Note: the PDK is modified. The flow below ran on ASAP7 with modified .lib files, in which the cells' delays, pin capacitances and power were randomly rescaled. The results are therefore not those of the original ASAP7. The other PDK files (.lef, .gds, wire RC) are unchanged.

**src/rtl/store_narrow_unit.sv**
```systemverilog
// Store narrowing unit for the MEM stage of the multi-cycle datapath.
// Narrows a 32-bit register value to a byte, halfword or word store. It places
// the data on the memory byte lanes, builds the byte enables and checks the
// alignment. It then runs a req/ack write to data memory with a timeout and
// reports completion to the control FSM.
//
// Ports:
//   clk, rst_n      clock (rising edge), asynchronous active-low reset
//   start           one-cycle store request, sampled only while idle
//   size            00 byte, 01 halfword, 10 word, 11 illegal
//   addr            byte address of the store
//   wdata           register value; low bits used for narrow stores
//   mem_req         write request to data memory
//   mem_addr        word-aligned address
//   mem_wdata       lane-replicated write data
//   mem_be          byte enables, bit i = byte lane i (little-endian)
//   mem_ack         memory accepted the write (meaningful only with mem_req)
//   busy            unit not idle
//   done            one-cycle completion pulse
//   err             one-cycle pulse with done on misalign/illegal size/timeout
module store_narrow_unit #(
  parameter int unsigned ADDR_WIDTH = 32,
  parameter int unsigned TIMEOUT    = 16
) (
  input  logic                  clk,
  input  logic                  rst_n,
  input  logic                  start,
  input  logic [1:0]            size,
  input  logic [ADDR_WIDTH-1:0] addr,
  input  logic [31:0]           wdata,
  output logic                  mem_req,
  output logic [ADDR_WIDTH-1:0] mem_addr,
  output logic [31:0]           mem_wdata,
  output logic [3:0]            mem_be,
  input  logic                  mem_ack,
  output logic                  busy,
  output logic                  done,
  output logic                  err
);

  localparam int unsigned CNT_W = (TIMEOUT < 2) ? 1 : $clog2(TIMEOUT + 1);
  localparam logic [CNT_W-1:0] CNT_LAST = CNT_W'(TIMEOUT - 1);

  typedef enum logic [1:0] {
    S_IDLE = 2'd0,
    S_REQ  = 2'd1,
    S_FIN  = 2'd2
  } state_t;

  state_t                r_state;
  logic [CNT_W-1:0]      r_cnt;
  logic                  r_mem_req;
  logic [ADDR_WIDTH-1:0] r_mem_addr;
  logic [31:0]           r_mem_wdata;
  logic [3:0]            r_mem_be;
  logic                  r_busy;
  logic                  r_done;
  logic                  r_err;

  logic                  w_legal;
  logic [3:0]            w_be;
  logic [31:0]           w_lane_data;
  logic [ADDR_WIDTH-1:0] w_word_addr;

  // Lane placement, byte enables and alignment check for the incoming request.
  always_comb begin
    w_legal     = 1'b0;
    w_be        = 4'b0000;
    w_lane_data = 32'h0;
    case (size)
      2'b00: begin
        w_legal     = 1'b1;
        w_be        = 4'b0001 << addr[1:0];
        w_lane_data = {4{wdata[7:0]}};
      end
      2'b01: begin
        w_legal     = ~addr[0];
        w_be        = addr[1] ? 4'b1100 : 4'b0011;
        w_lane_data = {2{wdata[15:0]}};
      end
      2'b10: begin
        w_legal     = (addr[1:0] == 2'b00);
        w_be        = 4'b1111;
        w_lane_data = wdata;
      end
      default: begin
        w_legal     = 1'b0;
        w_be        = 4'b0000;
        w_lane_data = 32'h0;
      end
    endcase
  end

  assign w_word_addr = {addr[ADDR_WIDTH-1:2], 2'b00};

  // Control FSM; every output is a register updated here.
  always_ff @(posedge clk or negedge rst_n) begin
    if (!rst_n) begin
      r_state     <= S_IDLE;
      r_cnt       <= '0;
      r_mem_req   <= 1'b0;
      r_mem_addr  <= '0;
      r_mem_wdata <= 32'h0;
      r_mem_be    <= 4'b0000;
      r_busy      <= 1'b0;
      r_done      <= 1'b0;
      r_err       <= 1'b0;
    end else begin
      case (r_state)
        S_IDLE: begin
          if (start) begin
            r_busy <= 1'b1;
            r_cnt  <= '0;
            if (w_legal) begin
              r_state     <= S_REQ;
              r_mem_req   <= 1'b1;
              r_mem_addr  <= w_word_addr;
              r_mem_wdata <= w_lane_data;
              r_mem_be    <= w_be;
            end else begin
              // Illegal request never reaches memory.
              r_state <= S_FIN;
              r_done  <= 1'b1;
              r_err   <= 1'b1;
            end
          end
        end

        S_REQ: begin
          if (mem_ack || (r_cnt == CNT_LAST)) begin
            // Ack takes priority over a coincident timeout.
            r_state     <= S_FIN;
            r_mem_req   <= 1'b0;
            r_mem_addr  <= '0;
            r_mem_wdata <= 32'h0;
            r_mem_be    <= 4'b0000;
            r_done      <= 1'b1;
            r_err       <= ~mem_ack;
          end else begin
            r_cnt <= r_cnt + CNT_W'(1);
          end
        end

        S_FIN: begin
          r_state <= S_IDLE;
          r_cnt   <= '0;
          r_busy  <= 1'b0;
          r_done  <= 1'b0;
          r_err   <= 1'b0;
        end

        default: begin
          r_state     <= S_IDLE;
          r_cnt       <= '0;
          r_mem_req   <= 1'b0;
          r_mem_addr  <= '0;
          r_mem_wdata <= 32'h0;
          r_mem_be    <= 4'b0000;
          r_busy      <= 1'b0;
          r_done      <= 1'b0;
          r_err       <= 1'b0;
        end
      endcase
    end
  end

  assign mem_req   = r_mem_req;
  assign mem_addr  = r_mem_addr;
  assign mem_wdata = r_mem_wdata;
  assign mem_be    = r_mem_be;
  assign busy      = r_busy;
  assign done      = r_done;
  assign err       = r_err;

endmodule

```
**config.mk**
```make
export PLATFORM = asap7
export DESIGN_NAME = store_narrow_unit
export DESIGN_NICKNAME = d
export VERILOG_FILES = /design/src/rtl/store_narrow_unit.sv
export SDC_FILE = /design/constraint.sdc
export NUM_CORES = 1
export LEC_CHECK = 0
export BUFFER_PORTS_ARGS = -buffer_cell BUFx4_ASAP7_75t_R
export CAP_MARGIN = 20
export CORE_MARGIN = 1.2
export CORE_UTILIZATION = 25
export CORNER = TC
export DETAILED_ROUTE_END_ITERATION = 16
export HOLD_SLACK_MARGIN = 8.0
export PLACE_DENSITY_LB_ADDON = 0.05
export SYNTH_ARGS = -nofsm -noshare
export SYNTH_HDL_FRONTEND = slang
export SYNTH_SLANG_ARGS = --single-unit
export TC_NLDM_LIB_FILES = /design/modified/asap7sc7p5t_AO_RVT_TT_nldm_211120.lib /design/modified/asap7sc7p5t_INVBUF_RVT_TT_nldm_220122.lib /design/modified/asap7sc7p5t_OA_RVT_TT_nldm_211120.lib /design/modified/asap7sc7p5t_SIMPLE_RVT_TT_nldm_211120.lib /design/modified/asap7sc7p5t_SEQ_RVT_TT_nldm_220123.lib
```
**constraint.sdc**
```tcl
# times in ps, capacitances in fF
create_clock -name clk -period 250 [get_ports clk]
set_input_delay 0 -clock clk [delete_from_list [all_inputs] [get_ports clk]]
set_output_delay 0 -clock clk [all_outputs]
set_load 2 [all_outputs]
```
**asap7_excerpts/config.mk**
```make
# Excerpt of asap7/config.mk
# A value set with ?= is a default, which the design's own settings replace.
export DONT_USE_CELLS          = *x1p*_ASAP7* *xp*_ASAP7*
export DONT_USE_CELLS          += SDF* ICG*
export PLACE_DENSITY ?= 0.60
export MIN_ROUTING_LAYER       ?= M2
export MIN_CLK_ROUTING_LAYER   ?= M4
export MAX_ROUTING_LAYER       ?= M7
```
**asap7_excerpts/tech.lef**
```lef
# Excerpt of asap7/lef/asap7_tech_1x_201209.lef
LAYER M2
  TYPE ROUTING ;
  DIRECTION HORIZONTAL ;
  WIDTH 0.018 ;
  PITCH 0.045 0.036 ;
END M2
LAYER M3
  TYPE ROUTING ;
  DIRECTION VERTICAL ;
  PITCH 0.036 ;
  WIDTH 0.018 ;
END M3
LAYER M4
  TYPE ROUTING ;
  DIRECTION HORIZONTAL ;
  PITCH 0.048 ;
  WIDTH 0.024 ;
END M4
LAYER M5
  TYPE ROUTING ;
  DIRECTION VERTICAL ;
  PITCH 0.048 ;
  WIDTH 0.024 ;
END M5
LAYER M6
  TYPE ROUTING ;
  DIRECTION HORIZONTAL ;
  PITCH 0.064 ;
  WIDTH 0.032 ;
END M6
LAYER M7
  TYPE ROUTING ;
  DIRECTION VERTICAL ;
  PITCH 0.064 ;
  WIDTH 0.032 ;
  TYPE ROUTING ;
  DIRECTION VERTICAL ;
END M7
# Excerpt of asap7/lef/asap7sc7p5t_28_R_1x_220121a.lef
SITE asap7sc7p5t
  CLASS CORE ;
  SIZE 0.054 BY 0.270 ;
END asap7sc7p5t
```
**asap7_excerpts/setRC.tcl**
```tcl
# Excerpt of asap7/setRC.tcl
# Resistance in kohm and capacitance in fF, per um of wire. Final timing uses extracted values instead.
set_layer_rc -layer M2 -resistance 4.62311E-02 -capacitance 1.84542E-01
set_layer_rc -layer M3 -resistance 3.63251E-02 -capacitance 1.53955E-01
set_layer_rc -layer M4 -resistance 2.03083E-02 -capacitance 1.89434E-01
set_layer_rc -layer M5 -resistance 1.93005E-02 -capacitance 1.71593E-01
set_layer_rc -layer M6 -resistance 1.18619E-02 -capacitance 1.76146E-01
set_layer_rc -layer M7 -resistance 1.25311E-02 -capacitance 1.47030E-01
set_wire_rc -signal -resistance 3.23151E-02 -capacitance 1.73323E-01
set_wire_rc -clock -resistance 5.13971E-02 -capacitance 1.44549E-01
```
**asap7_excerpts/modified/cells.lib**
```liberty
/* modified .lib: these are not the original PDK's values */
/* An excerpt, not the whole library; the values are the modified ones that the flow read. Cells:
   for some kinds of gate, the type with the most total area after synthesis of the first run. Some
   cells of the worst setup path after synthesis of the first run are included. Some of that path's
   arcs have their delay table, with only the index points near the path's slews and loads. Of an
   arc's conditions, only those that set its delay on the path are kept. The other tables are
   samples, cut to their first index points. Units and nominal conditions, the same in each file,
   are given once. Everything else is left out. */
/* /design/modified/asap7sc7p5t_AO_RVT_TT_nldm_211120.lib (modified) */
library (asap7sc7p5t_AO_RVT_TT_nldm_211120) {
  delay_model : table_lookup;
  capacitive_load_unit (1,ff);
  leakage_power_unit : "1pW";
  time_unit : "1ps";
  voltage_unit : "1V";
  input_threshold_pct_fall : 50;
  input_threshold_pct_rise : 50;
  nom_voltage : 0.7;
  output_threshold_pct_fall : 50;
  output_threshold_pct_rise : 50;
  slew_lower_threshold_pct_fall : 10;
  slew_lower_threshold_pct_rise : 10;
  slew_upper_threshold_pct_fall : 90;
  slew_upper_threshold_pct_rise : 90;
  lu_table_template (delay_template_7x7_x1) {
    variable_1 : input_net_transition;
    variable_2 : total_output_net_capacitance;
  }
  power_lut_template (power_template_7x7_x1) {
    variable_1 : input_transition_time;
    variable_2 : total_output_net_capacitance;
  }
  cell (AO21x1_ASAP7_75t_R) {
    area : 0.08748;
    leakage_power () {
      value : 188.066;
    }
    pin (Y) {
      direction : output;
      function : "(A1 * A2) + (B)";
      max_capacitance : 46.08;
      timing () {
        related_pin : "A1";
        timing_sense : positive_unate;
        timing_type : combinational;
        cell_fall (delay_template_7x7_x1) {
          index_1 ("10, 20");
          index_2 ("0.72, 1.44");
          values ( \
            "19.0517, 21.7892", \
            "21.9846, 24.7115" \
          );
        }
      }
      internal_power () {
        related_pin : "B";
        when : "(!A1 * !A2)";
        rise_power (power_template_7x7_x1) {
          index_1 ("5, 10, 20");
          index_2 ("0.72, 1.44, 2.88");
          values ( \
            "0.0555896, 0.0578193, 0.0596448", \
            "0.0533016, 0.0554053, 0.0572979", \
            "0.0510598, 0.0528328, 0.0552211" \
          );
        }
      }
    }
    pin (A1) {
      direction : input;
      capacitance : 0.494862;
      rise_capacitance : 0.494862;
      fall_capacitance : 0.487256;
    }
    pin (A2) {
      direction : input;
      capacitance : 0.507318;
      rise_capacitance : 0.507318;
      fall_capacitance : 0.506953;
    }
    pin (B) {
      direction : input;
      capacitance : 0.507956;
      rise_capacitance : 0.502414;
      fall_capacitance : 0.507956;
    }
  }
}
/* /design/modified/asap7sc7p5t_INVBUF_RVT_TT_nldm_220122.lib (modified) */
library (asap7sc7p5t_INVBUF_RVT_TT_nldm_211120) {
  lu_table_template (delay_template_7x7_x1) {
    variable_1 : input_net_transition;
    variable_2 : total_output_net_capacitance;
  }
  cell (BUFx2_ASAP7_75t_R) {
    area : 0.0729;
    leakage_power () {
      value : 174.625;
    }
    pin (Y) {
      direction : output;
      function : "A";
      max_capacitance : 92.16;
    }
    pin (A) {
      direction : input;
      capacitance : 0.619764;
      rise_capacitance : 0.619764;
      fall_capacitance : 0.619707;
    }
  }
  cell (BUFx3_ASAP7_75t_R) {
    area : 0.08748;
    pin (Y) {
      direction : output;
      function : "A";
      max_capacitance : 92.16;
      timing () {
        related_pin : "A";
        timing_sense : positive_unate;
        timing_type : combinational;
        cell_fall (delay_template_7x7_x1) {
          index_1 ("10, 20, 40");
          index_2 ("1.44, 2.88, 5.76");
          values ( \
            "19.0662, 21.3891, 25.2965", \
            "22.9034, 25.2059, 29.0917", \
            "29.3577, 31.7799, 35.7946" \
          );
        }
      }
    }
    pin (A) {
      direction : input;
      capacitance : 0.730324;
      rise_capacitance : 0.730324;
      fall_capacitance : 0.730297;
    }
  }
  cell (INVx1_ASAP7_75t_R) {
    area : 0.04374;
    leakage_power () {
      value : 80.3193;
    }
    pin (Y) {
      direction : output;
      function : "!A";
      max_capacitance : 46.08;
      timing () {
        related_pin : "A";
        timing_sense : negative_unate;
        timing_type : combinational;
        cell_rise (delay_template_7x7_x1) {
          index_1 ("5, 10");
          index_2 ("0.72, 1.44");
          values ( \
            "6.97622, 9.93966", \
            "8.78635, 11.7321" \
          );
        }
      }
    }
    pin (A) {
      direction : input;
      capacitance : 0.787309;
      rise_capacitance : 0.787309;
      fall_capacitance : 0.786952;
    }
  }
}
/* /design/modified/asap7sc7p5t_OA_RVT_TT_nldm_211120.lib (modified) */
library (asap7sc7p5t_OA_RVT_TT_nldm_211120) {
  lu_table_template (delay_template_7x7_x1) {
    variable_1 : input_net_transition;
    variable_2 : total_output_net_capacitance;
  }
  cell (OA21x2_ASAP7_75t_R) {
    area : 0.10206;
    leakage_power () {
      value : 220.499;
    }
    pin (Y) {
      direction : output;
      function : "(A1 * B) + (A2 * B)";
      max_capacitance : 92.16;
    }
    pin (A1) {
      direction : input;
      capacitance : 0.515856;
      rise_capacitance : 0.508845;
      fall_capacitance : 0.515856;
    }
    pin (A2) {
      direction : input;
      capacitance : 0.543949;
      rise_capacitance : 0.543049;
      fall_capacitance : 0.543949;
    }
    pin (B) {
      direction : input;
      capacitance : 0.532568;
      rise_capacitance : 0.532568;
      fall_capacitance : 0.525553;
    }
  }
  cell (OAI21x1_ASAP7_75t_R) {
    area : 0.11664;
    pin (Y) {
      direction : output;
      function : "(!A1 * !A2) + (!B)";
      max_capacitance : 46.08;
      timing () {
        related_pin : "B";
        timing_sense : negative_unate;
        timing_type : combinational;
        when : "(!A1 * A2)";
        cell_rise (delay_template_7x7_x1) {
          index_1 ("5, 10, 20");
          index_2 ("0.72, 1.44, 2.88");
          values ( \
            "4.76579, 5.97913, 8.38982", \
            "6.15805, 7.47255, 9.83437", \
            "8.14892, 9.94397, 12.8695" \
          );
        }
      }
    }
    pin (A1) {
      direction : input;
      capacitance : 1.03453;
      rise_capacitance : 1.03453;
      fall_capacitance : 1.02026;
    }
    pin (A2) {
      direction : input;
      capacitance : 0.885822;
      rise_capacitance : 0.885822;
      fall_capacitance : 0.885752;
    }
    pin (B) {
      direction : input;
      capacitance : 1.16314;
      rise_capacitance : 1.16115;
      fall_capacitance : 1.16314;
    }
  }
}
/* /design/modified/asap7sc7p5t_SIMPLE_RVT_TT_nldm_211120.lib (modified) */
library (asap7sc7p5t_SIMPLE_RVT_TT_nldm_211120) {
  lu_table_template (delay_template_7x7_x1) {
    variable_1 : input_net_transition;
    variable_2 : total_output_net_capacitance;
  }
  power_lut_template (power_template_7x7_x1) {
    variable_1 : input_transition_time;
    variable_2 : total_output_net_capacitance;
  }
  cell (AND4x1_ASAP7_75t_R) {
    area : 0.10206;
    leakage_power () {
      value : 162.145;
    }
    pin (Y) {
      direction : output;
      function : "(A * B * C * D)";
      max_capacitance : 46.08;
      timing () {
        related_pin : "A";
        timing_sense : positive_unate;
        timing_type : combinational;
        cell_rise (delay_template_7x7_x1) {
          index_1 ("5, 10");
          index_2 ("0.72, 1.44, 2.88");
          values ( \
            "17.963, 20.7766, 25.5377", \
            "18.7329, 21.5706, 26.2966" \
          );
        }
      }
      internal_power () {
        related_pin : "D";
        rise_power (power_template_7x7_x1) {
          index_1 ("5, 10");
          index_2 ("0.72, 1.44");
          values ( \
            "0.0497305, 0.0514913", \
            "0.0481593, 0.049871" \
          );
        }
      }
    }
    pin (A) {
      direction : input;
      capacitance : 0.683813;
      rise_capacitance : 0.682482;
      fall_capacitance : 0.683813;
    }
    pin (B) {
      direction : input;
      capacitance : 0.635399;
      rise_capacitance : 0.635399;
      fall_capacitance : 0.622344;
    }
    pin (C) {
      direction : input;
      capacitance : 0.6317;
      rise_capacitance : 0.6317;
      fall_capacitance : 0.616503;
    }
    pin (D) {
      direction : input;
      capacitance : 0.652946;
      rise_capacitance : 0.652946;
      fall_capacitance : 0.638022;
    }
  }
  cell (NAND2x1_ASAP7_75t_R) {
    area : 0.08748;
    leakage_power () {
      value : 83.0243;
    }
    pin (Y) {
      direction : output;
      function : "(!A) + (!B)";
      max_capacitance : 46.08;
      timing () {
        related_pin : "A";
        timing_sense : negative_unate;
        timing_type : combinational;
        cell_rise (delay_template_7x7_x1) {
          index_1 ("5, 10");
          index_2 ("0.72, 1.44, 2.88");
          values ( \
            "6.74512, 8.67185, 12.4298", \
            "7.86013, 9.8501, 13.5955" \
          );
        }
      }
    }
    pin (A) {
      direction : input;
      capacitance : 1.04959;
      rise_capacitance : 1.04959;
      fall_capacitance : 1.01121;
    }
    pin (B) {
      direction : input;
      capacitance : 1.04975;
      rise_capacitance : 1.04817;
      fall_capacitance : 1.04975;
    }
  }
  cell (NOR2x1_ASAP7_75t_R) {
    area : 0.08748;
    leakage_power () {
      value : 83.7041;
    }
    pin (Y) {
      direction : output;
      function : "(!A * !B)";
      max_capacitance : 46.08;
      timing () {
        related_pin : "A";
        timing_sense : negative_unate;
        timing_type : combinational;
        cell_rise (delay_template_7x7_x1) {
          index_1 ("5, 10, 20");
          index_2 ("0.72, 1.44, 2.88");
          values ( \
            "8.9263, 11.6247, 16.9406", \
            "10.3724, 13.0921, 18.4357", \
            "12.6685, 15.6948, 21.067" \
          );
        }
      }
    }
    pin (A) {
      direction : input;
      capacitance : 1.0314;
      rise_capacitance : 0.992655;
      fall_capacitance : 1.0314;
    }
    pin (B) {
      direction : input;
      capacitance : 1.0477;
      rise_capacitance : 1.0477;
      fall_capacitance : 1.04515;
    }
  }
  cell (OR3x1_ASAP7_75t_R) {
    area : 0.08748;
    leakage_power () {
      value : 112.617;
    }
    pin (Y) {
      direction : output;
      function : "(A) + (B) + (C)";
      max_capacitance : 46.08;
      timing () {
        related_pin : "C";
        timing_sense : positive_unate;
        timing_type : combinational;
        cell_fall (delay_template_7x7_x1) {
          index_1 ("10, 20, 40");
          index_2 ("0.72, 1.44");
          values ( \
            "27.0388, 30.3838", \
            "28.9811, 32.3215", \
            "32.4109, 35.7842" \
          );
        }
      }
    }
    pin (A) {
      direction : input;
      capacitance : 0.585594;
      rise_capacitance : 0.585594;
      fall_capacitance : 0.583518;
    }
    pin (B) {
      direction : input;
      capacitance : 0.547531;
      rise_capacitance : 0.536326;
      fall_capacitance : 0.547531;
    }
    pin (C) {
      direction : input;
      capacitance : 0.547815;
      rise_capacitance : 0.535563;
      fall_capacitance : 0.547815;
    }
  }
  cell (TIEHIx1_ASAP7_75t_R) {
    area : 0.04374;
    leakage_power () {
      value : 0.745308;
    }
    pin (H) {
      direction : output;
      function : "1";
    }
  }
}
/* /design/modified/asap7sc7p5t_SEQ_RVT_TT_nldm_220123.lib (modified) */
library (asap7sc7p5t_SEQ_RVT_TT_nldm_220123) {
  lu_table_template (delay_template_7x7) {
    variable_1 : input_net_transition;
    variable_2 : total_output_net_capacitance;
  }
  power_lut_template (passive_power_template_7x1) {
    variable_1 : input_transition_time;
  }
  cell (DFFASRHQNx1_ASAP7_75t_R) {
    area : 0.37908;
    leakage_power () {
      value : 305.868;
    }
    pin (QN) {
      direction : output;
      function : "IQN";
      max_capacitance : 46.08;
      timing () {
        related_pin : "CLK";
        timing_sense : non_unate;
        timing_type : rising_edge;
        cell_fall (delay_template_7x7) {
          index_1 ("5, 10");
          index_2 ("1.44, 2.88, 5.76");
          values ( \
            "55.2263, 63.8553, 76.613", \
            "56.865, 65.4981, 78.2558" \
          );
        }
      }
    }
    pin (CLK) {
      direction : input;
      capacitance : 0.592511;
      rise_capacitance : 0.592511;
      fall_capacitance : 0.590203;
      internal_power () {
        when : "(!D * !RESETN * !SETN * !QN)";
        rise_power (passive_power_template_7x1) {
          index_1 ("5, 10");
          values ( \
            "0.250993, 0.248262" \
          );
        }
      }
    }
    pin (D) {
      direction : input;
      capacitance : 0.718949;
      rise_capacitance : 0.718949;
      fall_capacitance : 0.715206;
    }
    pin (RESETN) {
      direction : input;
      capacitance : 0.946931;
      rise_capacitance : 0.946931;
      fall_capacitance : 0.943775;
    }
    pin (SETN) {
      direction : input;
      capacitance : 1.3817;
      rise_capacitance : 1.37887;
      fall_capacitance : 1.3817;
    }
    ff (IQN,IQNN) {
      clear : "!SETN";
      clocked_on : "CLK";
      next_state : "!D";
      preset : "!RESETN";
    }
  }
}
```
Results with the modified .lib:
# After elaboration in Yosys (flattened, before gate mapping)
# Index checks and enable logic that the tools add are counted.
# W data, S select, Z words.
[op_classes]
n_reduce_logical = 9
eq_ne = 10
bitwise = 4
add_sub_neg = 1
shifts = 1
mux = 34
[op_table]
columns = ["operator", "n"]
rows = [
  ["$pmux W32 S3", 3],
  ["$mux W32", 5],
  ["$pmux W4 S3", 2],
  ["$mux W4", 4],
  ["$mux W5", 2],
  ["$ne A2 B2 Y1 const B", 5],
  ["$pmux W5 S2", 1],
  ["$mux W1", 8],
  ["$logic_not A2 Y1", 3],
  ["$mux W2", 3],
  ["$pmux W1 S2", 3],
  ["$pmux W1 S3", 2],
  ["$reduce_and A2 Y1", 3],
  ["$add A5 B1 Y5 const B", 1],
  ["$eq A5 B4 Y1 const B", 1],
  ["$eq A2 B1 Y1 const B", 2],
  ["$eq A2 B2 Y1 const B", 2],
  ["$not A1 Y1", 4],
  ["$pmux W2 S2", 1],
  ["$reduce_and A4 Y1", 1],
  ["$shl A1 B2 Y4 const A", 1],
  ["$reduce_and A3 Y1", 1],
  ["$logic_or A1 B1 Y1", 1],
]
[word_totals]
wordCells = 68
in_bits = 70
output_inout_bits = 72
reg_bits = 79

# Longest topological paths before layout
# Gate-level depths: netlist of the first run.
[depth]
word_depth = 5
depth_mapped = 7
depth_no_buf = 5

# Worst setup path after synthesis of the first run
# No wires, ideal clock.
[synth_path]
path_type = "flip-flop to flip-flop"
start = "register r_cnt[0]"
end = "register r_mem_wdata[0], in the netlist mem_wdata[0]"
stages_incl_launch_ff = 7
path_slack_ps = 7.7
n_path_buf = 1
synth_period_minus_slack_ps = 242.3
arrival_ps = 219.2
cell_sequence = "DFFASRHQNx1 > OR2x2 > OR3x1 > AO21x2 > BUFx3 > AO21x1 > OAI21x1"
[synth_via]
elab_chain_len = 4
[synth_rtl]
columns = ["item", "line_no", "text"]
rows = [
  ["start: declaration", "51", "logic [CNT_W-1:0] r_cnt;"],
  ["start signal: assignment", "140", "r_cnt <= r_cnt + CNT_W'(1);"],
  ["$eq A5 B4 Y1", "130", "if (mem_ack || (r_cnt == CNT_LAST)) begin"],
  ["$logic_or A1 B1 Y1", "130", ""],
  ["$ne A2 B2 Y1 (no source line)", "--", ""],
  ["$reduce_and A4 Y1 (no source line)", "--", ""],
  ["end signal: assignment", "118", "r_mem_wdata <= w_lane_data;"],
  ["end: declaration", "54", "logic [31:0] r_mem_wdata;"],
]
# No other way between the ends.
# A chain may end at the register's enable or synchronous reset.

# Worst setup path after layout of the first run
[layout_path]
start = "register r_state[0]"
end = "register r_mem_addr[5], in the netlist mem_addr[5]"
[layout_via]
elab_chain_len = 3
elab_cells_between_ends = 9
cone_classes = "eq/ne (5); mux (1); bitwise (1); reduce/logical (2)"
[layout_rtl]
columns = ["item", "line_no", "text"]
rows = [
  ["start: declaration", "50", "state_t r_state;"],
  ["start signal: assignment", "99", "r_state <= S_IDLE;"],
  ["start signal: assignment", "115", "r_state <= S_REQ;"],
  ["start signal: assignment", "122", "r_state <= S_FIN;"],
  ["$eq A2 B1 Y1, or another cell as far along", "109", "case (r_state)"],
  ["$ne A2 B2 Y1 (no source line) / $not A1 Y1 (equally long branches)", "--", ""],
  ["$reduce_and A4 Y1 (no source line)", "--", ""],
  ["end signal: assignment", "117", "r_mem_addr <= w_word_addr;"],
  ["end: declaration", "53", "logic [ADDR_WIDTH-1:0] r_mem_addr;"],
]
# Several ways; a longest one is shown, not always the timed one.

# Use of the excerpt's cells after synthesis of the first run
[synth_cell_usage]
columns = ["cell_type", "n", "total_area_um2"]
rows = [
  ["DFFASRHQNx1", 77, 29.189],
  ["AND4x1", 54, 5.511],
  ["AO21x1", 46, 4.024],
  ["INVx1", 82, 3.587],
  ["BUFx2", 23, 1.677],
  ["OA21x2", 14, 1.429],
  ["NAND2x1", 15, 1.312],
  ["OAI21x1", 10, 1.166],
  ["BUFx3", 6, 0.525],
  ["NOR2x1", 5, 0.437],
  ["OR3x1", 4, 0.350],
  ["TIEHIx1", 1, 0.044],
  ["other types (13)", 98, 10.935],
  ["total", 435, 60.186],
]

# Cell delays on the worst setup path before layout of the first run
# No wires, ideal clock.
[synth_launch]
path_type = "flip-flop to flip-flop"
launch_clock_arrival_ps = 0.0
[synth_arcs]
columns = ["cell_type", "pins", "edges", "input_transition_ps", "load_cap_fF", "cell_delay_ps"]
rows = [
  ["DFFASRHQNx1", "CLK to QN", "rise to fall", 0.0, 5.01, 71.6],
  ["OR2x2", "A to Y", "fall to fall", 49.1, 2.08, 32.6],
  ["OR3x1", "C to Y", "fall to fall", 13.2, 0.98, 28.9],
  ["AO21x2", "A1 to Y", "fall to fall", 12.7, 4.14, 29.3],
  ["BUFx3", "A to Y", "fall to fall", 18.3, 5.14, 27.6],
  ["AO21x1", "A1 to Y", "fall to fall", 16.9, 1.16, 22.7],
  ["OAI21x1", "B to Y", "fall to rise", 11.5, 0.72, 6.5],
]
[synth_capture]
arrival_ps = 219.2
t_required_ps = 226.9
path_slack_ps = 7.7

Results with the modified .lib:
==> flow_metrics.tcl, run 1 <==
set metrics [dict create \
    pin_count_of_the_biggest_net_entering_global_routing 62 \
    grt_overflow_total 0 \
    design.core.area_um2 234 \
    placement.io_buffers 139 \
    ys_top_cells_by_area "DFFASRHQNx1_ASAP7_75t_R (48%), AND4x1_ASAP7_75t_R (9.2%), AO21x1_ASAP7_75t_R (6.7%)" \
    drtPass1Iterations 3 \
    postSynthRegisterBits 77 \
    die-height_um 17.9 \
    first_global_vias 5415 \
    yosys_warnings 1 \
    drv_cap 0 \
    fmaxAchievable_mhz 4110 \
    cts_tree "done" \
    finalClockSkew_ps 5.47 \
    worst_skew_pair.late_latency_ps 72 \
    grt_usage_pct 7.04 \
    critPathArrivalTime_ps 299 \
    synth_seq_area_share_pct 48.5 \
    relSlewSlack_pct 42.6 \
    die-area_um2 321 \
    yosysMostFrequentCell "INVx1_ASAP7_75t_R" \
    synth_commonest_cells "INVx1_ASAP7_75t_R (82), DFFASRHQNx1_ASAP7_75t_R (77), AND4x1_ASAP7_75t_R (54), AO21x1_ASAP7_75t_R (46), AO21x2_ASAP7_75t_R (35)" \
    setup.worst_path.class "reg2reg" \
    floorplan.io_pins 142 \
    worst_ir_drop_vdd_uv 3280 \
    synth.lib_cells_used.distinct 25 \
    final_cells 957 \
    nets 910 \
    hold_viol_final 0 \
    numCtsBuffers 9 \
    power.leakage_nw 104 \
    detailed_place_hpwl_mm 1.25 \
    dieWidth_um 17.9 \
    num_antenna_cells 0 \
    tightest_slew_ps 184 \
    critical_path.startpoint_type "register" \
    route.detailed.drc 0 \
    syn_area_um2 60.2 \
    routabilityCongestion 0.555 \
    cts_max_level 3 \
    synthDominantAreaCellType "DFFASRHQNx1_ASAP7_75t_R" \
    grt_setup_unrepaired "false" \
    min_clock_period_post_route_ps 244 \
    cts_root_buffer "BUFx4_ASAP7_75t_R" \
    final_core_utilization_pct 41.0 \
    total_wire_length_after_detailed_routing_mm 1.87 \
    design_area_um2 95.8 \
    vias 5686 \
    total_neg_setup_slack_ps 0 \
    critical_path.endpoint_type "register" \
    placementRows 56 \
    netlist_instances 435 \
    synth-async-reset-ratio_pct 100 \
    grt_first_pass_wirelength_mm 2.87 \
    number_of_buffers_between_clock_root_and_the_deepest_sink 2 \
    final-setup-viol-count 0 \
    period_share_pct 97.4 \
    critPathMaxFanout 38 \
    avgViaCountPerCell 5.94 \
    detailroute.wirelength.m3_um 916 \
    synth_top_area_share_pct 48.5 \
    worst-endpoint-required_ps 305 \
    detail_route.wl_per_cell_um 1.96 \
    placedInstanceArea_um2 79.2 \
    syn2layout_area_growth_pct 59.2 \
    post_route_cells_drive_above_1_share_pct 51.6 \
    detailroute.wirelength.m4_um 123 \
    dp.cells 740 \
    finalMaxSlewViolations 0 \
    run_status "finished clean" \
    drtIter0Drc 38 \
    min_path_type "in2reg" \
    wl_m2_um 741 \
    antenna_left 0 \
    cts_num_sinks 77 \
    synth-main-ff-cell "DFFASRHQNx1_ASAP7_75t_R" \
    fillCellCount 1289 \
    pwr_density_cell_mw_per_mm2 13300 \
    postSynthAreaPerCell_um2 0.138 \
    start_util_pct 25.8 \
    cts.clk_slew.worst_paths_ps 33 \
]
[metal layers]
layer | GRT usage, % | part of all wire, % | vias to the layer above
M7 | 0 | 0 | -
M6 | 0 | 0 | 0
M5 | 2.44 | 4.9 | 0
M4 | 2.41 | 6.6 | 96
M3 | 14.1 | 49 | 307
M2 | 15.4 | 40 | 3078
M1 | - | - | 2205
[area by class of cell]
type | instances | area [µm²] | area share (%)
timing repair buffer | 353 | 30.4 | 31.7
tap | 112 | 3.27 | 3.41
sequential | 77 | 29.2 | 30.5
clock inverter | 6 | 0.758 | 0.791
clock buffer | 10 | 1.04 | 1.08
multi-input combinational | 238 | 24.1 | 25.2
tie | 79 | 3.46 | 3.61
inverter | 82 | 3.59 | 3.74
[cell usage in the layout, fill, tap and decap left out, types with 2 or more instances in the layout]
cell                     count
BUFx6f_ASAP7_75t_R           3
NOR2x1_ASAP7_75t_R           5
DFFASRHQNx1_ASAP7_75t_R     77
OR4x1_ASAP7_75t_R            3
OAI21x1_ASAP7_75t_R         10
AO22x1_ASAP7_75t_R          24
BUFx2_ASAP7_75t_R          199
TIEHIx1_ASAP7_75t_R         77
OR3x1_ASAP7_75t_R            4
NAND2x1_ASAP7_75t_R         15
OR2x2_ASAP7_75t_R            2
AO21x2_ASAP7_75t_R          35
INVx5_ASAP7_75t_R            3
AOI21x1_ASAP7_75t_R          2
AND3x1_ASAP7_75t_R           7
AND2x2_ASAP7_75t_R          13
AO21x1_ASAP7_75t_R          46
BUFx3_ASAP7_75t_R           10
OA21x2_ASAP7_75t_R          14
BUFx4_ASAP7_75t_R          148
INVx1_ASAP7_75t_R           82
BUFx10_ASAP7_75t_R           2
TIELOx1_ASAP7_75t_R          2
AND4x1_ASAP7_75t_R          54
[path summary, 6_finish.rpt]
check                           slack, ps  cells past startpoint                startpoint                        end
max in group asynchronous             170                      5                     rst_n       r_cnt[1]$_DFFE_PN0P_
worst max register to register          6                      6    r_state[0]$_DFFE_PN0P_    mem_addr[5]$_DFFE_PN0P_
min in group asynchronous              12                      5                     rst_n  mem_wdata[19]$_DFFE_PN0P_
worst min register to register         51                      1  mem_wdata[1]$_DFFE_PN0P_   mem_wdata[1]$_DFFE_PN0P_
worst max-delay path                    6                      6    r_state[0]$_DFFE_PN0P_    mem_addr[5]$_DFFE_PN0P_
worst min-delay path                   12                      6                  addr[18]   mem_addr[18]$_DFFE_PN0P_
[state kept, by name (all words and copies together) (netlist names)]
register   cells
mem_be         4
busy           1
done           1
mem_wdata     32
err            1
r_state        2
mem_req        1
mem_addr      30
r_cnt          5
[power breakdown]
| group | leakage, nW | internal (W) | total (W) | switching [W] |
|---|---|---|---|---|
| clock network | 2.58 | 0.0000645 | 0.000239 | 0.000175 |
| logic | 88.6 | 0.000255 | 0.000600 | 0.000345 |
| registers | 12.5 | 0.000395 | 0.000440 | 0.0000447 |
[metrics by stage]
| step | power (W) | worst slack (ps) | hold slack, ps |
|---|---|---|---|
| finish | 0.00128 | 6.42 | 11.8 |
| floorplan | 0.000779 | 7.70 | -20.1 |
| global route | 0.00134 | 1.38 | 8.04 |
| detailed placement | 0.000995 | 20.5 | 22.7 |
| CTS | 0.00128 | 7.16 | -23.0 |
| global placement | 0.000996 | 23.5 | 22.9 |
[worst max-delay path, stage by stage (launching register included)]
cell	delay [ps]
DFFASRHQNx1_ASAP7_75t_R	79
AND3x1_ASAP7_75t_R	25
AND2x2_ASAP7_75t_R	18
BUFx10_ASAP7_75t_R	29
AND4x1_ASAP7_75t_R	25
BUFx2_ASAP7_75t_R	18
AO21x1_ASAP7_75t_R	14
[cells by family (layout without fill, tap and decap cells)]
group | count (synthesis) | after routing | synth area share, %
flops | 77 | 77 | 48.5
buf+inv | 118 | 451 | 11.3
simple gates | 104 | 104 | 16.6
other cells | 2 | 79 | 0.145
compound gates | 134 | 134 | 23.4
[repair_timing]
action                                  CTS  global route
setup buffers                             0             2
resized for setup                         0             1
hold endpoints to repair                135            23
endpoints found under the setup margin    0            13
hold buffers                            152            47
Note: power is estimated with default switching activity, not from simulation.
==> run 2: changes to the inputs <==
--- a/config.mk
+++ b/config.mk
@@ -8,7 +8,7 @@
 export BUFFER_PORTS_ARGS = -buffer_cell BUFx4_ASAP7_75t_R
 export CAP_MARGIN = 20
 export CORE_MARGIN = 1.2
-export CORE_UTILIZATION = 25
+export CORE_UTILIZATION = 40
 export CORNER = TC
 export DETAILED_ROUTE_END_ITERATION = 16
 export HOLD_SLACK_MARGIN = 8.0
Results with the modified .lib:
==> run 2 against run 1 <==
Critical path depth rose by 1. Die area fell by 33%. Combinational power fell by 1%. Global-route usage rose by 2.2 points. Worst hold slack improved by 0.58 ps. Setup slack got worse by 3.1 ps. Critical endpoint is now r_cnt[3]$_DFFE_PN0P_. Clock-buffer cell count rose by 1. Register-to-register slack got worse by 3 ps. Sequential share of layout area rose by 0.42 points. Total power fell by 2.5%. Cell count fell by 3.0%. Clock power fell by 10%. Largest power group unchanged.
==> flow_metrics.tcl, run 2 (same netlist as run 1, synthesis figures left out) <==
set metrics [dict create \
    fmaxAchievable_mhz 4050 \
    hold_viol_final 0 \
    hold_depth 5 \
    syn2layout_area_growth_pct 57.0 \
    routabilityCongestion 0.571 \
    drtPass1Iterations 4 \
    cts_max_level 3 \
    worst_ir_drop_vdd_uv 4220 \
    critical_path.startpoint_type "register" \
    design.core.area_um2 145 \
    numCtsBuffers 9 \
    worst_skew_pair.late_latency_ps 70 \
    power.leakage_nw 103 \
    number_of_buffers_between_clock_root_and_the_deepest_sink 2 \
    finalClockSkew_ps 5.27 \
    placementRows 44 \
    start_util_pct 41.5 \
    antenna_left 0 \
    min_clock_period_post_route_ps 247 \
    rr_worst_depth 7 \
    cts_tree "done" \
    cts_num_sinks 77 \
    final-setup-viol-count 0 \
    die-area_um2 215 \
    layout_common_cells "BUFx2_ASAP7_75t_R (191), BUFx4_ASAP7_75t_R (148), INVx1_ASAP7_75t_R (82), DFFASRHQNx1_ASAP7_75t_R (77), TIEHIx1_ASAP7_75t_R (77)" \
    detail_route.wl_per_cell_um 1.79 \
    post_route_cells_drive_above_1_share_pct 51.3 \
    num_antenna_cells 0 \
    first_global_vias 5194 \
    nets 906 \
    cts.clk_slew.worst_paths_ps 27 \
    layout_commonest_cell "BUFx2_ASAP7_75t_R" \
    route.detailed.drc 0 \
    relSlewSlack_pct 26.6 \
    floorplan.io_pins 142 \
    finalMaxSlewViolations 0 \
    design_area_um2 94.5 \
    grt_setup_unrepaired "false" \
    run_status "finished clean" \
    period_share_pct 98.7 \
    placedInstanceArea_um2 79.0 \
    placement.io_buffers 139 \
    critPathArrivalTime_ps 301 \
    final_core_utilization_pct 65.2 \
    total_wire_length_after_detailed_routing_mm 1.66 \
    detailed_place_hpwl_mm 1.11 \
    min_path_type "in2reg" \
    drv_cap 0 \
    critical_path.endpoint_type "register" \
    setup.worst_path.class "reg2reg" \
    grt_first_pass_wirelength_mm 2.53 \
    total_neg_setup_slack_ps 0 \
    avgViaCountPerCell 6.19 \
    critPathMaxFanout 7 \
    tightest_slew_ps 235 \
    cts_root_buffer "BUFx4_ASAP7_75t_R" \
    vias 5745 \
    die-height_um 14.7 \
    pwr_density_cell_mw_per_mm2 13200 \
    drtIter0Drc 79 \
    largest_reg_flops 32 \
    pin_count_of_the_biggest_net_entering_global_routing 62 \
    worst-endpoint-required_ps 304 \
    fillCellCount 768 \
    dieWidth_um 14.7 \
    grt_overflow_total 0 \
    grt_usage_pct 9.20 \
]
-- run 2: cell types whose count changed in the layout (fill, tap and decap cells not counted) --
cell                      before  now
BUFx10_ASAP7_75t_R             2    0
BUFx2_ASAP7_75t_R            199  191
BUFx3_ASAP7_75t_R             10   13
BUFx6f_ASAP7_75t_R             3    7
CKINVDCx5p33_ASAP7_75t_R       1    0
INVx3_ASAP7_75t_R              1    2
INVx4_ASAP7_75t_R              0    1
INVx5_ASAP7_75t_R              3    0
-- run 2: report_power, final --
part,switching (W),total (W),internal [W]
clock,0.000152,0.000215,0.0000632
sequential,0.0000448,0.000440,0.000395
combinational,0.000339,0.000592,0.000253
-- run 2: worst max-delay path: stages (launching register included) --
cell and delay, ps:
DFFASRHQNx1_ASAP7_75t_R 76, BUFx3_ASAP7_75t_R 31, BUFx3_ASAP7_75t_R 18, INVx1_ASAP7_75t_R 19, NAND2x1_ASAP7_75t_R 16, OR4x1_ASAP7_75t_R 39, BUFx2_ASAP7_75t_R 22, NAND2x1_ASAP7_75t_R 8
-- run 2: final cells by class --
type,count,area (µm²),share of cell area (%)
Clock buffer,11,1.11,1.17
Clock inverter,4,0.292,0.309
Inverter,82,3.59,3.80
Multi-Input combinational cell,238,24.1,25.5
Sequential cell,77,29.2,30.9
Tap cell,88,2.57,2.72
Tie cell,79,3.46,3.66
Timing Repair Buffer,349,30.2,32.0
-- run 2: timing repair --
item,CTS,global route
hold endpoints to repair,116,21
setup buffers,0,2
hold buffers,149,41
setup endpoints to repair,0,17
gates resized for setup,0,1
-- run 2: per-layer routing --
metal,global-route usage (%),wire length (µm),share of wire (%)
M6,0,0,0
M2,21.1,588,35
M4,3.13,211,13
M5,3.62,71,4.3
M7,0,0,0
M3,17.4,790,48
-- run 2: through the flow --
stage | total power, W | hold slack (ps) | std cells | setup slack [ps]
2_1_floorplan | 0.000779 | -20.1 | 512 | 7.70
3_3_place_gp | 0.000985 | 31.4 | 720 | 25.5
3_5_place_dp | 0.000987 | 30.1 | 720 | 22.7
4_1_cts | 0.00124 | -19.8 | 884 | 5.74
5_1_grt | 0.00130 | 11.8 | 928 | 0.0531
6_report | 0.00125 | 12.4 | 928 | 3.28
-- run 2: path summary, 6_finish.rpt --
| kind | from | end | slack (ps) |
|---|---|---|---|
| setup / recovery | r_state[0]$_DFFE_PN0P_ | r_cnt[3]$_DFFE_PN0P_ | 3 |
| hold / removal | addr[1] | r_state[1]$_DFFE_PN0P_ | 12 |
| setup reg to reg | r_state[0]$_DFFE_PN0P_ | r_cnt[3]$_DFFE_PN0P_ | 3 |
| hold reg to reg | mem_wdata[5]$_DFFE_PN0P_ | mem_wdata[5]$_DFFE_PN0P_ | 51 |
| max in group asynchronous | rst_n | r_cnt[4]$_DFFE_PN0P_ | 152 |
| min in group asynchronous | rst_n | mem_addr[5]$_DFFE_PN0P_ | 26 |
==> run 3: changes to the inputs <==
--- a/config.mk
+++ b/config.mk
@@ -8,7 +8,7 @@
 export BUFFER_PORTS_ARGS = -buffer_cell BUFx4_ASAP7_75t_R
 export CAP_MARGIN = 20
 export CORE_MARGIN = 1.2
-export CORE_UTILIZATION = 40
+export CORE_UTILIZATION = 34
 export CORNER = TC
 export DETAILED_ROUTE_END_ITERATION = 16
 export HOLD_SLACK_MARGIN = 8.0
Results with the modified .lib:
==> run 3 against run 2 <==
Cell area down 0.28%. Global-route usage is 0.76 points lower. Combinational power shrank 1%. Clock-buffer cell count is 2 higher. Flip-flop and latch count unchanged. Setup slack better by 4.5 ps. Critical path type unchanged. Largest cell class unchanged.
==> flow_metrics.tcl, run 3 (same netlist as run 1, synthesis figures left out) <==
set metrics [dict create \
    num_antenna_cells 0 \
    detail_route.wl_per_cell_um 1.83 \
    min_clock_period_post_route_ps 242 \
    design_area_um2 94.2 \
    rr_worst_depth 6 \
    final_cells 934 \
    total_wire_length_after_detailed_routing_mm 1.71 \
    fillCellCount 985 \
    run_status "finished clean" \
    drtIter0Drc 97 \
    detailed_place_hpwl_mm 1.16 \
    final-setup-viol-count 0 \
    setup.worst_path.class "reg2reg" \
    worst_skew_pair.late_latency_ps 69 \
    final_core_utilization_pct 55.0 \
    critical_path.endpoint_type "register" \
    design.core.area_um2 171 \
    critical_path.startpoint_type "register" \
    ff_latch_area_um2 29.2 \
    drtPass1Iterations 4 \
    grt_usage_pct 8.43 \
    layout_commonest_cell "BUFx2_ASAP7_75t_R" \
    first_global_vias 5408 \
    period_share_pct 96.9 \
    worst_ir_drop_vdd_uv 3150 \
    floorplan.io_pins 142 \
    power.leakage_nw 102 \
    routabilityCongestion 0.571 \
    crit-reg2reg-capture "mem_addr[12]$_DFFE_PN0P_" \
    numCtsBuffers 9 \
    cts_tree "done" \
    nets 904 \
    critPathArrivalTime_ps 294 \
    number_of_buffers_between_clock_root_and_the_deepest_sink 2 \
    cts_max_level 3 \
    placementRows 48 \
    fmaxAchievable_mhz 4130 \
    cts_root_buffer "BUFx4_ASAP7_75t_R" \
    relSlewSlack_pct 60.0 \
    finalClockSkew_ps 5.12 \
    layout_common_cells "BUFx2_ASAP7_75t_R (196), BUFx4_ASAP7_75t_R (148), INVx1_ASAP7_75t_R (82), DFFASRHQNx1_ASAP7_75t_R (77), TIEHIx1_ASAP7_75t_R (77)" \
    largest_reg_flops 32 \
    post_route_cells_drive_above_1_share_pct 51.2 \
    placedInstanceArea_um2 78.7 \
    finalMaxSlewViolations 0 \
    cts.clk_slew.worst_paths_ps 28 \
    grt_overflow_total 0 \
    multi_input_area_um2 24.1 \
    antenna_left 0 \
    worst-endpoint-required_ps 302 \
    post_layout_worst_setup_margin_ps 7.82 \
    drv_cap 0 \
    hold_viol_final 0 \
    timing.rr.start "r_state[1]$_DFFE_PN0P_" \
    critPathMaxFanout 20 \
    avgViaCountPerCell 6.12 \
    vias 5717 \
    route.detailed.drc 0 \
    min_path_type "in2async" \
    dieWidth_um 15.7 \
    detailedPlace.worstSlack_ps 17.8 \
    die-height_um 15.7 \
    regToRegSetupSlack_ps 8 \
    pin_count_of_the_biggest_net_entering_global_routing 56 \
    cts_num_sinks 77 \
    total_neg_setup_slack_ps 0 \
    syn2layout_area_growth_pct 56.6 \
    tightest_slew_ps 128 \
    grt_first_pass_wirelength_mm 2.66 \
    placement.io_buffers 139 \
    pwr_density_cell_mw_per_mm2 13100 \
    grt_setup_unrepaired "false" \
    die-area_um2 247 \
    start_util_pct 35.1 \
    dp.cells 725 \
]
[run 3: changes by cell type in the layout (fill, tap and decap cells not counted), sizes merged]
cell  change
INV       -2
[run 3: report_power, final]
part	total (W)	internal (W)	switching, W
Clock	0.000206	0.0000645	0.000141
Combinational	0.000586	0.000248	0.000338
Sequential	0.000442	0.000396	0.0000461
[run 3: per-layer routing]
| layer | wire [µm] | global-route usage (%) |
|---|---|---|
| M2 | 634 | 18.4 |
| M3 | 819 | 16.9 |
| M4 | 133 | 1.95 |
| M5 | 119 | 3.99 |
| M6 | 0 | 0 |
| M7 | 0 | 0 |
[run 3: per-stage QoR]
step / total power [W] / hold WS [ps]
3_5_place_dp: 0.000989 / 17.8
3_3_place_gp: 0.000988 / 18.2
4_1_cts: 0.00123 / -18.8
2_1_floorplan: 0.000779 / -20.1
6_report: 0.00123 / 12.4
5_1_grt: 0.00129 / 7.96
[run 3: worst max-delay path by stage]
stage	slack, ps	endpoint	startpoint	cells after the start
2_1_floorplan	8	mem_wdata[0]$_DFFE_PN0P_	r_cnt[0]$_DFFE_PN0P_	6
3_3_place_gp	21	mem_wdata[4]$_DFFE_PN0P_	r_cnt[1]$_DFFE_PN0P_	6
3_5_place_dp	18	mem_wdata[4]$_DFFE_PN0P_	r_cnt[1]$_DFFE_PN0P_	6
4_1_cts	8	mem_addr[14]$_DFFE_PN0P_	r_state[1]$_DFFE_PN0P_	6
5_1_grt	1	mem_addr[6]$_DFFE_PN0P_	r_state[1]$_DFFE_PN0P_	6
6_report	8	mem_addr[12]$_DFFE_PN0P_	r_state[1]$_DFFE_PN0P_	6
[run 3: layout make-up]
class / count / share of cell area (%)
clock buffer: 13 / 1.28
clock inverter: 2 / 0.139
inverter: 82 / 3.81
multi-input combinational: 238 / 25.6
sequential: 77 / 31.0
tap: 96 / 2.97
tie: 79 / 3.67
timing repair buffer: 347 / 31.6
[run 3: repair_timing]
action / in CTS / in global routing
hold buffers: 149 / 43
setup buffers: 0 / 2
gates resized for setup: 0 / 0
endpoints found under the setup margin: 0 / 12
hold endpoints to repair: 141 / 20
[run 3: critical path, stage by stage, from the launching register on]
cell	delay [ps]
DFFASRHQNx1_ASAP7_75t_R	82
AND3x1_ASAP7_75t_R	27
AND2x2_ASAP7_75t_R	17
BUFx3_ASAP7_75t_R	38
AND4x1_ASAP7_75t_R	25
BUFx2_ASAP7_75t_R	18
AO21x1_ASAP7_75t_R	14
